<file path="config.mk">
export PLATFORM = asap7
export DESIGN_NAME = alu_risc_seq
export DESIGN_NICKNAME = d
export VERILOG_FILES = /design/src/rtl/alu_risc_seq.sv
export SDC_FILE = /design/constraint.sdc
export NUM_CORES = 1
export LEC_CHECK = 0
export BUFFER_PORTS_ARGS = -buffer_cell BUFx3_ASAP7_75t_R
export CAP_MARGIN = 5
export CORE_MARGIN = 1.2
export CORE_UTILIZATION = 56
export CORNER = BC
export DETAILED_ROUTE_END_ITERATION = 8
export PLACE_DENSITY = 0.82
export SYNTH_ARGS = -nofsm -noshare
export SYNTH_HDL_FRONTEND = slang
export SYNTH_SLANG_ARGS = --single-unit
</file>
<file path="constraint.sdc">
# times in ps, capacitances in fF
create_clock -name clk -period 445 [get_ports clk]
set_input_delay 66.75 -clock clk [delete_from_list [all_inputs] [get_ports clk]]
set_output_delay 66.75 -clock clk [all_outputs]
set_load 5 [all_outputs]
</file>
<file path="src/rtl/alu_risc_seq.sv">
// Registered, handshaked RISC ALU with carry/negative/overflow flags.
// Define ALU_RISC_MUL_EN to build in the multi-cycle shift-add multiplier (MUL=13).
module alu_risc_seq #(
    parameter int WORD_SIZE = 8,
    parameter int OP_SIZE   = 4
) (
    input  logic                 clk,
    input  logic                 rst,
    input  logic                 start,
    input  logic [OP_SIZE-1:0]   sel,
    input  logic [WORD_SIZE-1:0] data_1,
    input  logic [WORD_SIZE-1:0] data_2,
    output logic [WORD_SIZE-1:0] alu_out,
    output logic [WORD_SIZE-1:0] alu_out_hi,
    output logic                 alu_zero_flag,
    output logic                 alu_carry_flag,
    output logic                 alu_neg_flag,
    output logic                 alu_ovf_flag,
    output logic                 busy,
    output logic                 done
);
    localparam int W = WORD_SIZE;
    localparam logic [OP_SIZE-1:0] OP_ADD = OP_SIZE'(1);
    localparam logic [OP_SIZE-1:0] OP_SUB = OP_SIZE'(2);
    localparam logic [OP_SIZE-1:0] OP_AND = OP_SIZE'(3);
    localparam logic [OP_SIZE-1:0] OP_NOT = OP_SIZE'(4);
    localparam logic [OP_SIZE-1:0] OP_OR  = OP_SIZE'(9);
    localparam logic [OP_SIZE-1:0] OP_XOR = OP_SIZE'(10);
    localparam logic [OP_SIZE-1:0] OP_SHL = OP_SIZE'(11);
    localparam logic [OP_SIZE-1:0] OP_SHR = OP_SIZE'(12);

    // Stage p0: single-cycle result and flags from the live operands
    logic [W:0]          sum_p0, diff_p0;
    logic [W-1:0]        res_p0;
    logic                carry_p0, ovf_p0, load_alu_p0;
    logic signed [W-1:0] a_s, b_s, sum_s, diff_s;

    always_comb begin
        sum_p0   = {1'b0, data_1} + {1'b0, data_2};
        diff_p0  = {1'b0, data_2} - {1'b0, data_1};
        a_s      = data_1;
        b_s      = data_2;
        sum_s    = sum_p0[W-1:0];
        diff_s   = diff_p0[W-1:0];
        res_p0   = '0;
        carry_p0 = 1'b0;
        ovf_p0   = 1'b0;
        case (sel)
            OP_ADD: begin
                res_p0   = sum_p0[W-1:0];
                carry_p0 = sum_p0[W];
                ovf_p0   = ((a_s < 0) == (b_s < 0)) && ((sum_s < 0) != (a_s < 0));
            end
            OP_SUB: begin
                res_p0   = diff_p0[W-1:0];
                carry_p0 = diff_p0[W];
                ovf_p0   = ((a_s < 0) != (b_s < 0)) && ((diff_s < 0) != (b_s < 0));
            end
            OP_AND: res_p0 = data_1 & data_2;
            OP_NOT: res_p0 = ~data_2;
            OP_OR:  res_p0 = data_1 | data_2;
            OP_XOR: res_p0 = data_1 ^ data_2;
            OP_SHL: begin
                res_p0   = {data_2[W-2:0], 1'b0};
                carry_p0 = data_2[W-1];
            end
            OP_SHR: begin
                res_p0   = {1'b0, data_2[W-1:1]};
                carry_p0 = data_2[0];
            end
            default: ;
        endcase
    end

`ifdef ALU_RISC_MUL_EN
    localparam logic [OP_SIZE-1:0] OP_MUL = OP_SIZE'(13);
    localparam int CNT_W = $clog2(W);
    localparam logic [CNT_W-1:0] CNT_LAST = CNT_W'(W - 1);

    typedef enum logic {IDLE, MUL_RUN} state_t;
    state_t state, state_nxt;

    logic [2*W-1:0] mcand_p1, prod_p1, prod_nxt;
    logic [W-1:0]   mplier_p1, out_hi_q;
    logic [CNT_W-1:0] cnt_p1;
    logic           accept_mul, mul_last;

    assign accept_mul  = (state == IDLE) && start && (sel == OP_MUL);
    assign load_alu_p0 = (state == IDLE) && start && (sel != OP_MUL);
    assign mul_last    = (state == MUL_RUN) && (cnt_p1 == CNT_LAST);
    assign prod_nxt    = prod_p1 + (mplier_p1[0] ? mcand_p1 : '0);
    assign alu_out_hi  = out_hi_q;

    always_ff @(posedge clk) begin
        if (rst) state <= IDLE;
        else     state <= state_nxt;
    end

    always_comb begin
        state_nxt = state;
        case (state)
            IDLE:    if (accept_mul) state_nxt = MUL_RUN;
            MUL_RUN: if (mul_last)   state_nxt = IDLE;
            default: state_nxt = IDLE;
        endcase
    end

    always_comb begin
        busy = (state == MUL_RUN);
    end

    always_ff @(posedge clk) begin
        if (rst)                   cnt_p1 <= '0;
        else if (accept_mul)       cnt_p1 <= '0;
        else if (state == MUL_RUN) cnt_p1 <= cnt_p1 + 1'b1;
    end

    // Stage p1: shift-add datapath, multiplicand moves left as multiplier bits retire
    always_ff @(posedge clk) begin
        if (accept_mul) begin
            mcand_p1  <= {{W{1'b0}}, data_1};
            mplier_p1 <= data_2;
            prod_p1   <= '0;
        end else if (state == MUL_RUN) begin
            mcand_p1  <= mcand_p1 << 1;
            mplier_p1 <= mplier_p1 >> 1;
            prod_p1   <= prod_nxt;
        end
    end
`else
    assign load_alu_p0 = start;
    assign busy        = 1'b0;
    assign alu_out_hi  = '0;
`endif

    // Stage p2: architectural result and flags, held until the next completion
    always_ff @(posedge clk) begin
        if (rst) begin
            alu_out        <= '0;
            alu_zero_flag  <= 1'b1;
            alu_carry_flag <= 1'b0;
            alu_neg_flag   <= 1'b0;
            alu_ovf_flag   <= 1'b0;
            done           <= 1'b0;
`ifdef ALU_RISC_MUL_EN
            out_hi_q       <= '0;
`endif
        end else begin
            done <= 1'b0;
            if (load_alu_p0) begin
                alu_out        <= res_p0;
                alu_zero_flag  <= ~|res_p0;
                alu_carry_flag <= carry_p0;
                alu_neg_flag   <= res_p0[W-1];
                alu_ovf_flag   <= ovf_p0;
                done           <= 1'b1;
`ifdef ALU_RISC_MUL_EN
                out_hi_q       <= '0;
            end else if (mul_last) begin
                alu_out        <= prod_nxt[W-1:0];
                out_hi_q       <= prod_nxt[2*W-1:W];
                alu_zero_flag  <= ~|prod_nxt[W-1:0];
                alu_carry_flag <= |prod_nxt[2*W-1:W];
                alu_neg_flag   <= prod_nxt[W-1];
                alu_ovf_flag   <= 1'b0;
                done           <= 1'b1;
`endif
            end
        end
    end
endmodule

</file>
---- Word level (Yosys, flattened, before mapping) ----
Cells that the tools add are included.
cells by class
  add/sub/neg operators ................... 2
  $lt $le $gt $ge ......................... 4
  equal/unequal tests ..................... 12
  muxes and demuxes ....................... 4
  bitwise gates (word level) .............. 4
  reductions and logical operators ........ 4
operator list
  operator              number
  $pmux W8 S8           1
  $lt A8 B1 Y1 const B  4
  $eq A4 B4 Y1 const B  4
  $add A8 B8 Y9         1
  $sub A8 B8 Y9         1
  $and A8 B8 Y8         1
  $eq A4 B2 Y1 const B  2
  $not A8 Y8            1
  $or A8 B8 Y8          1
  $reduce_or A8 Y1      1
  $xor A8 B8 Y8         1
  $eq A4 B1 Y1 const B  1
  $eq A4 B3 Y1 const B  1
  $pmux W1 S4           1
  $ne A1 B1 Y1          3
  $logic_and A1 B1 Y1   2
  $pmux W1 S2           1
  $eq A1 B1 Y1          1
  $logic_not A1 Y1      1
  $mux W1               1
storage, ports and cells
  flip-flop bits (word level) ............. 13
  input port bits ......................... 23
  output and inout port bits .............. 22

---- Logic depth before layout (Yosys ltp) ----
Gate-level depths: netlist (run 1).
  word-level depth ........................ 5
  depth in mapped cells ................... 15
  depth with buffers taken out ............ 15

---- Worst setup path before layout (run 1) ----
Ideal clock, no wire load.
  path type ............................... in2reg
  start ................................... input data_2[1]
  end ..................................... register alu_zero_flag
  setup time .............................. 15.3 ps
  arrival ................................. 360.5 ps
  path slack .............................. 69.2 ps
  stages on the path ...................... 14
  path buffers ............................ 1
  cell sequence ........................... BUFx3 > INVx2 > FAx1 > INVx1 > MAJx2 > MAJx2 > MAJx2 > MAJx2 > FAx1 > AO222x2 > OR3x1 > AOI211x1 > AND5x1 > AO221x2
on the way
  cells in the longest elaborated chain, start to end .. 4
  elaborated cells between the ends (all ways) .. 9
  classes of those cells .................. add/sub (2); mux (1); bitwise (4); reduce/logical (2)
RTL lines
  element                                      RTL line  source
  start: declaration                           12        input logic [WORD_SIZE-1:0] data_2,
  $sub A8 B8 Y9, or another cell as far along  40        diff_p0 = {1'b0, data_2} - {1'b0, data_1};
  $pmux W8 S8 (*)                              48        case (sel)
  $reduce_or A8 Y1 (*)                         152       alu_zero_flag <= ~|res_p0;
  $logic_not A1 Y1 (*)                         152
  end signal: assignment                       152
  end: declaration                             15        output logic alu_zero_flag,
Mark *: on every way between the ends. The rest lies on a longest branch, timed or not.
A chain may end at the register's enable or synchronous reset.

---- Worst setup path after layout (run 1) ----
  start ................................... input data_2[0]
  end ..................................... register alu_zero_flag
Same word-level chain as after synthesis.

==> summary.md, run 1 <==
| Metric | Value |
|---|---|
| Vias per cell | `7.23` |
| First-pass iteration count of the detailed router | `3` |
| Commonest cells in the synthesized netlist | `INVx1, BUFx2, AND2x2, DFFHQNx1, MAJx2` |
| CP Class | `in -> reg` |
| Die width | `between 9 and 10 um` |
| Type of origin of the critical path | `input pin` |
| Number of global-route vias before repair | `1901` |
| Drt drc | `0` |
| Max VDD drop | `0.985 mV` |
| Largest cells by area after synthesis | `DFFHQNx1, BUFx2, MAJx2, INVx1, XNOR2x2` |
| Post-CTS sizing | `0` |
| FF-to-FF path depth | `2` |
| GRT Util Overall | `0.0764` |
| CP max stage delay | `34 ps` |
| Clock Path Buffers | `2` |
| HPWL Detailed | `approximately 450 um` |
| Distinct cells, synth | `44` |
| Number of CTS-inserted buffers | `3` |
| Die H | `9.29 um` |
| Hold_buf cts | `0` |
| Post-CTS Setup Repair Bufs | `0` |
| Setup TNS | `0 ps` |
| Crit Reg-Reg Startpoint | `alu_zero_flag` |
| Hold WS | `40.6 ps` |
| Clk pin slew, worst setup/hold paths | `16 ps` |
| Slew Limit Fails | `0` |
| Antenna-violating nets left | `0` |
| Critical Path AT | `381 ps` |
| Flop2flop setup slack | `371 ps` |
| Hold path start | `alu_out[1]` |
| Area Overhead vs Synth | `9.05%` |
| Worst setup EP type | `flip-flop` |
| Ys async rst share | `0` |
| Power per cell area | `5700 nW/um^2` |
| CP required | `467 ps` |
| Lkg Pwr | `19.2 nW` |
| Avg Synthesized Cell Area | `0.117 um^2` |
| Ys flop type | `DFFHQNx1` |
| FF+latch area | `between 3 and 4 um^2` |
| Slowest cell on the critical path | `FAx1` |
| Drt wl/cell | `1.85 um` |
| Leading area contributor after synthesis | `DFFHQNx1` |
| Setup Skew | `0 ps` |
| H-tree levels | `1` |
| # diodes | `0` |
| Vias | `2126` |
| First-pass GRT wire length | `878 um` |
| Grt total ovfl | `0` |
| TritonCTS clock tree | `done` |
| FP Rows | `24` |
| Fin nets | `274` |
| Crit share post-route | `0.805` |
| Share of cells above drive strength 1 | `0.467` |
| Slew headroom | `0.823` |
| Fill count | `265` |
| Final min period | `between 300 and 400 ps` |
| Total Routed Length | `544 um` |
| Setup violators final | `0` |
| Register area share after synthesis | `0.132` |
| Count leader, synth | `INVx1` |
| Pin count of the biggest net entering global routing | `17` |
| Initial DRC count | `between 70 and 80` |
| Hold crit path type | `reg -> reg` |
| Ys Warns | `1` |
| Sink Count | `12` |
| I/O Buffers | `35` |
| Synthesized area | `26.6 um^2` |
| Initial Utilization | `0.603` |
| Die area | `86.3 um^2` |
| Most frequent CP cell | `MAJx2` |
| Number of synthesized register bits | `12` |
| CP max FO | `6` |
| RSZ-0062 raised after global routing | `false` |
| Worst skew pair latency | `30 ps` |
| Footprint of the multi-input gates | `around 19 um^2` |
| Hold Path Sink | `alu_out[1]` |
| Yosys top cell area share | `0.132` |
| Max-Cap Viols | `0` |
| Cell count after synthesis | `228` |
| CP Cell Sequence | `BUFx3, INVx1, AND2x2, FAx1, INVx1, MAJx2, MAJx2, MAJx2, MAJx2, FAx1, AO222x2, OR3x1, AOI211x1, AND5x1, AO221x2` |
| GPL Wtd Cong | `0.510` |
| Tightest Pin Transition | `56.7 ps` |
| Final hold vios | `0` |
| Core area | `44.1 um^2` |
| FF-to-FF End | `alu_zero_flag` |
| Peak Freq | `2790 MHz` |
| Root Driver | `BUFx2` |
| Hold Path Depth | `1` |
| I/O pin total | `between 40 and 50` |
| Outcome | `finished, final reports clean` |
[worst max-delay path: cells and delay by family]
kind / cells / cell delay, ps
AOI/OAI and AO/OA: 3 / 67
adders and majority gates: 6 / 137
buffers and inverters: 3 / 39
and+or+nand+nor: 3 / 69
[through the flow]
| step | instance area [um^2] | util | cells | setup slack (ps) | total power, mW |
|---|---|---|---|---|---|
| CTS | 29.0 | 0.658 | 294 | 87.3 | 0.165 |
| floorplan | 26.9 | - | 236 | 69.2 | 0.126 |
| detailed placement | 28.7 | 0.650 | 290 | 49.9 | 0.139 |
| global placement | 28.7 | 0.650 | 290 | 55.4 | 0.138 |
| finish | 29.0 | 0.658 | 294 | 86.6 | 0.165 |
| global route | 29.0 | 0.658 | 294 | 77.6 | 0.171 |
[layout make-up]
type | instances | share of cell area
clock buffers | 4 | 0.0116
inverters | 33 | 0.0528
multi-input cells | 153 | 0.648
flip-flops and latches | 12 | 0.121
well taps | 48 | 0.0483
tie cells | 9 | 0.0136
repair buffers | 35 | 0.106
[cells by family (layout without fill, tap and decap cells)]
logic type | Yosys count | in the layout | share of synthesized area
xor+xnor | 14 | 14 | 0.0844
buf+inv | 62 | 72 | 0.161
simple gates | 63 | 63 | 0.228
compound gates | 62 | 62 | 0.314
flops | 12 | 12 | 0.132
fa+ha+maj | 14 | 14 | 0.0800
other cells | 1 | 9 | 0.00164
[per-layer routing]
| metal | track usage | routed length, um | vias to the layer above |
|---|---|---|---|
| M1 | - | - | 821 |
| M2 | 0.184 | 202 | 1109 |
| M3 | 0.141 | 242 | 174 |
| M4 | 0.0242 | 79 | 22 |
| M5 | 0.0213 | 20 | 0 |
| M6 | 0 | 0 | 0 |
| M7 | 0 | 0 | - |
[registers in the layout (all words and copies together), names as in the netlist]
signal	cells
alu_zero_flag	1
alu_out	8
done	1
alu_carry_flag	1
alu_ovf_flag	1
[report_power, final]
| part | switching, mW | total [mW] | internal [mW] |
|---|---|---|---|
| combinational | 0.0490 | 0.0923 | 0.0432 |
| clock | 0.0135 | 0.0279 | 0.0145 |
| sequential | 0.00115 | 0.0452 | 0.0440 |
[worst max-delay path by stage]
stage,cells past startpoint,slack [ps],startpoint,endpoint
2_1_floorplan,14,69,data_2[1],alu_zero_flag
3_3_place_gp,15,55,data_2[0],alu_zero_flag
3_5_place_dp,15,50,data_2[0],alu_zero_flag
4_1_cts,15,87,data_2[0],alu_zero_flag
5_1_grt,15,78,data_2[0],alu_zero_flag
6_report,15,87,data_2[0],alu_zero_flag
[cells in the final DEF (no fill, tap or decap), types with 2 or more instances in the layout]
cell,count
XOR2x2,7
TIELOx1,9
AOI221x1,3
NAND2x1,9
AOI21x1,4
AO21x1,9
NOR2x2,2
NOR2x1,6
AND2x2,12
AO22x1,4
AND5x1,3
OA211x2,8
XNOR2x2,7
OR4x1,2
AND4x1,4
AND3x2,4
AO222x2,5
OAI21x1,4
AND3x1,7
DFFHQNx1,12
BUFx3,35
AOI22x1,6
AO221x1,4
OR5x1,2
OR3x1,4
AOI211x1,5
OR2x2,4
OA21x2,5
BUFx2,3
MAJx2,10
FAx1,4
INVx1,28
INVx2,4
OR4x2,2
Note: power is estimated with default switching activity, not from simulation.
==> run 2, diff against run 1 <==
Settings changed: CORE_UTILIZATION 56 to 51, PLACE_DENSITY 0.82 to 0.78.
Clock period 445 ps to 290 ps, I/O delays scaled along.
==> run 2 against run 1 <==
  * The flow now finishes with violations (setup timing)
  * Cell count increased by 7.5%
  * Register-to-register slack worse by 160 ps
  * Clock-buffer cell count decreased by 1
  * Combinational power rose by 67%
  * Critical path depth unchanged
  * Wire length grew 1.5%
  * Critical endpoint unchanged
  * Largest cell class unchanged
==> summary.md, run 2 (synthesized netlist as in run 1, its figures left out) <==
| Metric | Value |
|---|---|
| Outcome | `complete, but fails checks` |
| Failing checks | `setup timing` |
| Initial DRC count | `53 (-32%)` |
| First-pass GRT wire length | `892 um (+1.6%)` |
| Die area | `92.6 um^2 (+7.2%)` |
| Drt wl/cell | `1.75 um (-5.6%)` |
| Slew Limit Fails | `0 (unchanged)` |
| Flop2flop setup slack | `215 ps (-155 ps)` |
| Root Driver | `BUFx2` |
| Setup Skew | `0 ps (unchanged)` |
| Most flop-heavy register | `alu_out` |
| Worst skew pair latency | `30 ps (about the same)` |
| Hold Path Sink | `alu_out[2]` |
| Die width | `9.62 um (+3.6%)` |
| Grt total ovfl | `0 (unchanged)` |
| Hold Path Depth | `2 (+1)` |
| FF-to-FF path depth | `2 (unchanged)` |
| Max-Cap Viols | `0 (unchanged)` |
| Combinational Power Share | `0.599 (+0.041)` |
| RSZ-0062 raised after global routing | `true` |
| I/O Buffers | `35 (unchanged)` |
| Most frequent CP cell | `MAJx2` |
| FP Rows | `26 (+8.3%)` |
| Core area | `50.0 um^2 (+13%)` |
| Slowest cell on the critical path | `FAx1` |
| Type of origin of the critical path | `input pin` |
| Total Routed Length | `552 um (+1.5%)` |
| Number of global-route vias before repair | `1994 (+4.9%)` |
| Vias per cell | `6.80 (-6.0%)` |
| Hold_buf cts | `0 (unchanged)` |
| Antenna-violating nets left | `0 (unchanged)` |
| Peak Freq | `3370 MHz` |
| Crit. Startpoint | `data_2[0]` |
| Clock power frac | `0.130 (-0.039)` |
| FF-to-FF End | `alu_out[6]` |
| Clk pin slew, worst setup/hold paths | `15 ps (-2 ps)` |
| CP max FO | `2 (-4)` |
| CP max stage delay | `32 ps (-2 ps)` |
| Internal | `0.158 mW (+55%)` |
| Initial Utilization | `0.531 (-0.0717)` |
| GPL Wtd Cong | `0.510 (about the same)` |
| Most frequent cells in the layout | `BUFx3, INVx1, DFFHQNx1` |
| Sink Count | `12 (unchanged)` |
| Pin count of the biggest net entering global routing | `17 (unchanged)` |
| First-pass iteration count of the detailed router | `4 (+1)` |
| Hold crit path type | `in -> reg` |
| HPWL Detailed | `468 um (+4.1%)` |
| Hold path start | `rst` |
| Final min period | `297 ps` |
| Area Overhead vs Synth | `16.6%` |
| Clock Path Buffers | `2 (unchanged)` |
| Slew headroom | `0.830 (+0.00719)` |
| Setup violators final | `1 (+1)` |
| Crit share post-route | `1.02` |
| Fin nets | `293 (+6.9%)` |
| Power per cell area | `8270 nW/um^2 (+45%)` |
| Layout Cells excl Fill | `316 (+7.5%)` |
| Number of CTS-inserted buffers | `3 (unchanged)` |
| TritonCTS clock tree | `done` |
| Lkg Pwr | `20.8 nW (+8.7%)` |
| Switch share | `0.385 (about the same)` |
| Share of cells above drive strength 1 | `0.508 (+0.0401)` |
| # diodes | `0 (unchanged)` |
| Crit Reg-Reg Startpoint | `alu_out[6]` |
| Tightest Pin Transition | `54.4 ps (-2.30 ps)` |
| Fin worst setup slack | `-7.13 ps (-93.7 ps)` |
| Switch Pwr | `0.0987 mW (+55%)` |
| Register share of total power | `0.271 (-0.002)` |
| Max reg flops | `8 (unchanged)` |
| Final hold vios | `0 (unchanged)` |
| GRT Util Overall | `0.0748 (-0.00161)` |
| H-tree levels | `1 (unchanged)` |
| CP required | `313 ps (-155 ps)` |
| Drt drc | `0 (unchanged)` |
| Vias | `2148 (+1.0%)` |
| I/O pin total | `45 (unchanged)` |
| Critical Path AT | `320 ps (-61 ps)` |
| Tot Pwr | `0.256 mW (+55%)` |
| CP Cell Sequence | `BUFx12f, INVx5, AND2x4, FAx1, INVx1, MAJx2, MAJx2, MAJx2, MAJx2, FAx1, AO222x2, OR3x1, AOI211x1, AND5x1, AO221x2` |
| Worst setup EP type | `flip-flop` |
| Most common cell after layout, fill and taps aside | `BUFx3` |
| Max VDD drop | `1.11 mV (+13%)` |
| Die H | `9.62 um (+3.6%)` |
| # placed instances | `312 (+7.6%)` |
| CP Class | `in -> reg` |
-- run 2: cell types whose count changed in the layout (fill, tap and decap cells not counted), sizes merged --
cell  delta
BUF     +18
-- run 2: repair_timing --
action	CTS	global route
hold endpoints to repair	0	0
pin swaps	1	0
endpoints found under the setup margin	1	1
setup buffers	1	0
gates cloned	0	0
gates resized for setup	5	1
-- run 2: metrics by stage --
step | instance area [um^2] | utilization | TNS [ps] | hold slack, ps | setup WS (ps)
2_1_floorplan | 27.3 | - | -52.0 | 38.9 | -42.1
3_3_place_gp | 30.5 | 0.609 | -108 | 40.7 | -45.3
3_5_place_dp | 30.5 | 0.609 | -125 | 41.0 | -49.4
4_1_cts | 31.0 | 0.619 | -7.57 | 23.8 | -7.57
5_1_grt | 31.0 | 0.620 | -17.8 | 22.8 | -17.8
6_report | 31.0 | 0.620 | -7.13 | 23.8 | -7.13
-- run 2: how the worst max path moves through the flow --
stage,to,slack (ps),cells past startpoint
final,alu_zero_flag,-7,15
after global routing,alu_zero_flag,-18,15
after CTS,alu_zero_flag,-8,15
after detailed placement,alu_zero_flag,-49,15
after global placement,alu_zero_flag,-45,15
after floorplan,alu_zero_flag,-42,14
-- run 2: layer usage --
layer | routed length (um) | global-route usage | vias up
M1 | - | - | 858
M2 | 190 | 0.159 | 1132
M3 | 280 | 0.160 | 136
M4 | 62 | 0.0177 | 22
M5 | 18 | 0.0222 | 0
M6 | 0 | 0 | 0
M7 | 0 | 0 | -
-- run 2: cell type report --
cell class	count	area (um^2)
clock buffer	3	0.219
fill	304	19.0
inverter	33	1.65
multi-input combinational	153	18.8
sequential	12	3.50
tap	52	1.52
tie	9	0.394
timing repair buffer	54	4.90
-- run 2: power by group through the flow --
stage / Sequential [mW] / Clock (mW) / Combinational (mW)
2_1_floorplan: 0.0712 / 0 / 0.124
3_3_place_gp: 0.0713 / 0 / 0.151
3_5_place_dp: 0.0714 / 0 / 0.152
4_1_cts: 0.0695 / 0.0326 / 0.154
5_1_grt: 0.0696 / 0.0354 / 0.160
6_report: 0.0694 / 0.0333 / 0.154
-- run 2: critical path, delay by kind of cell --
kind            cells  cell delay [ps]
compound gates      3               65
fa+ha+maj           6              124
buf+inv             3               25
simple gates        3               61
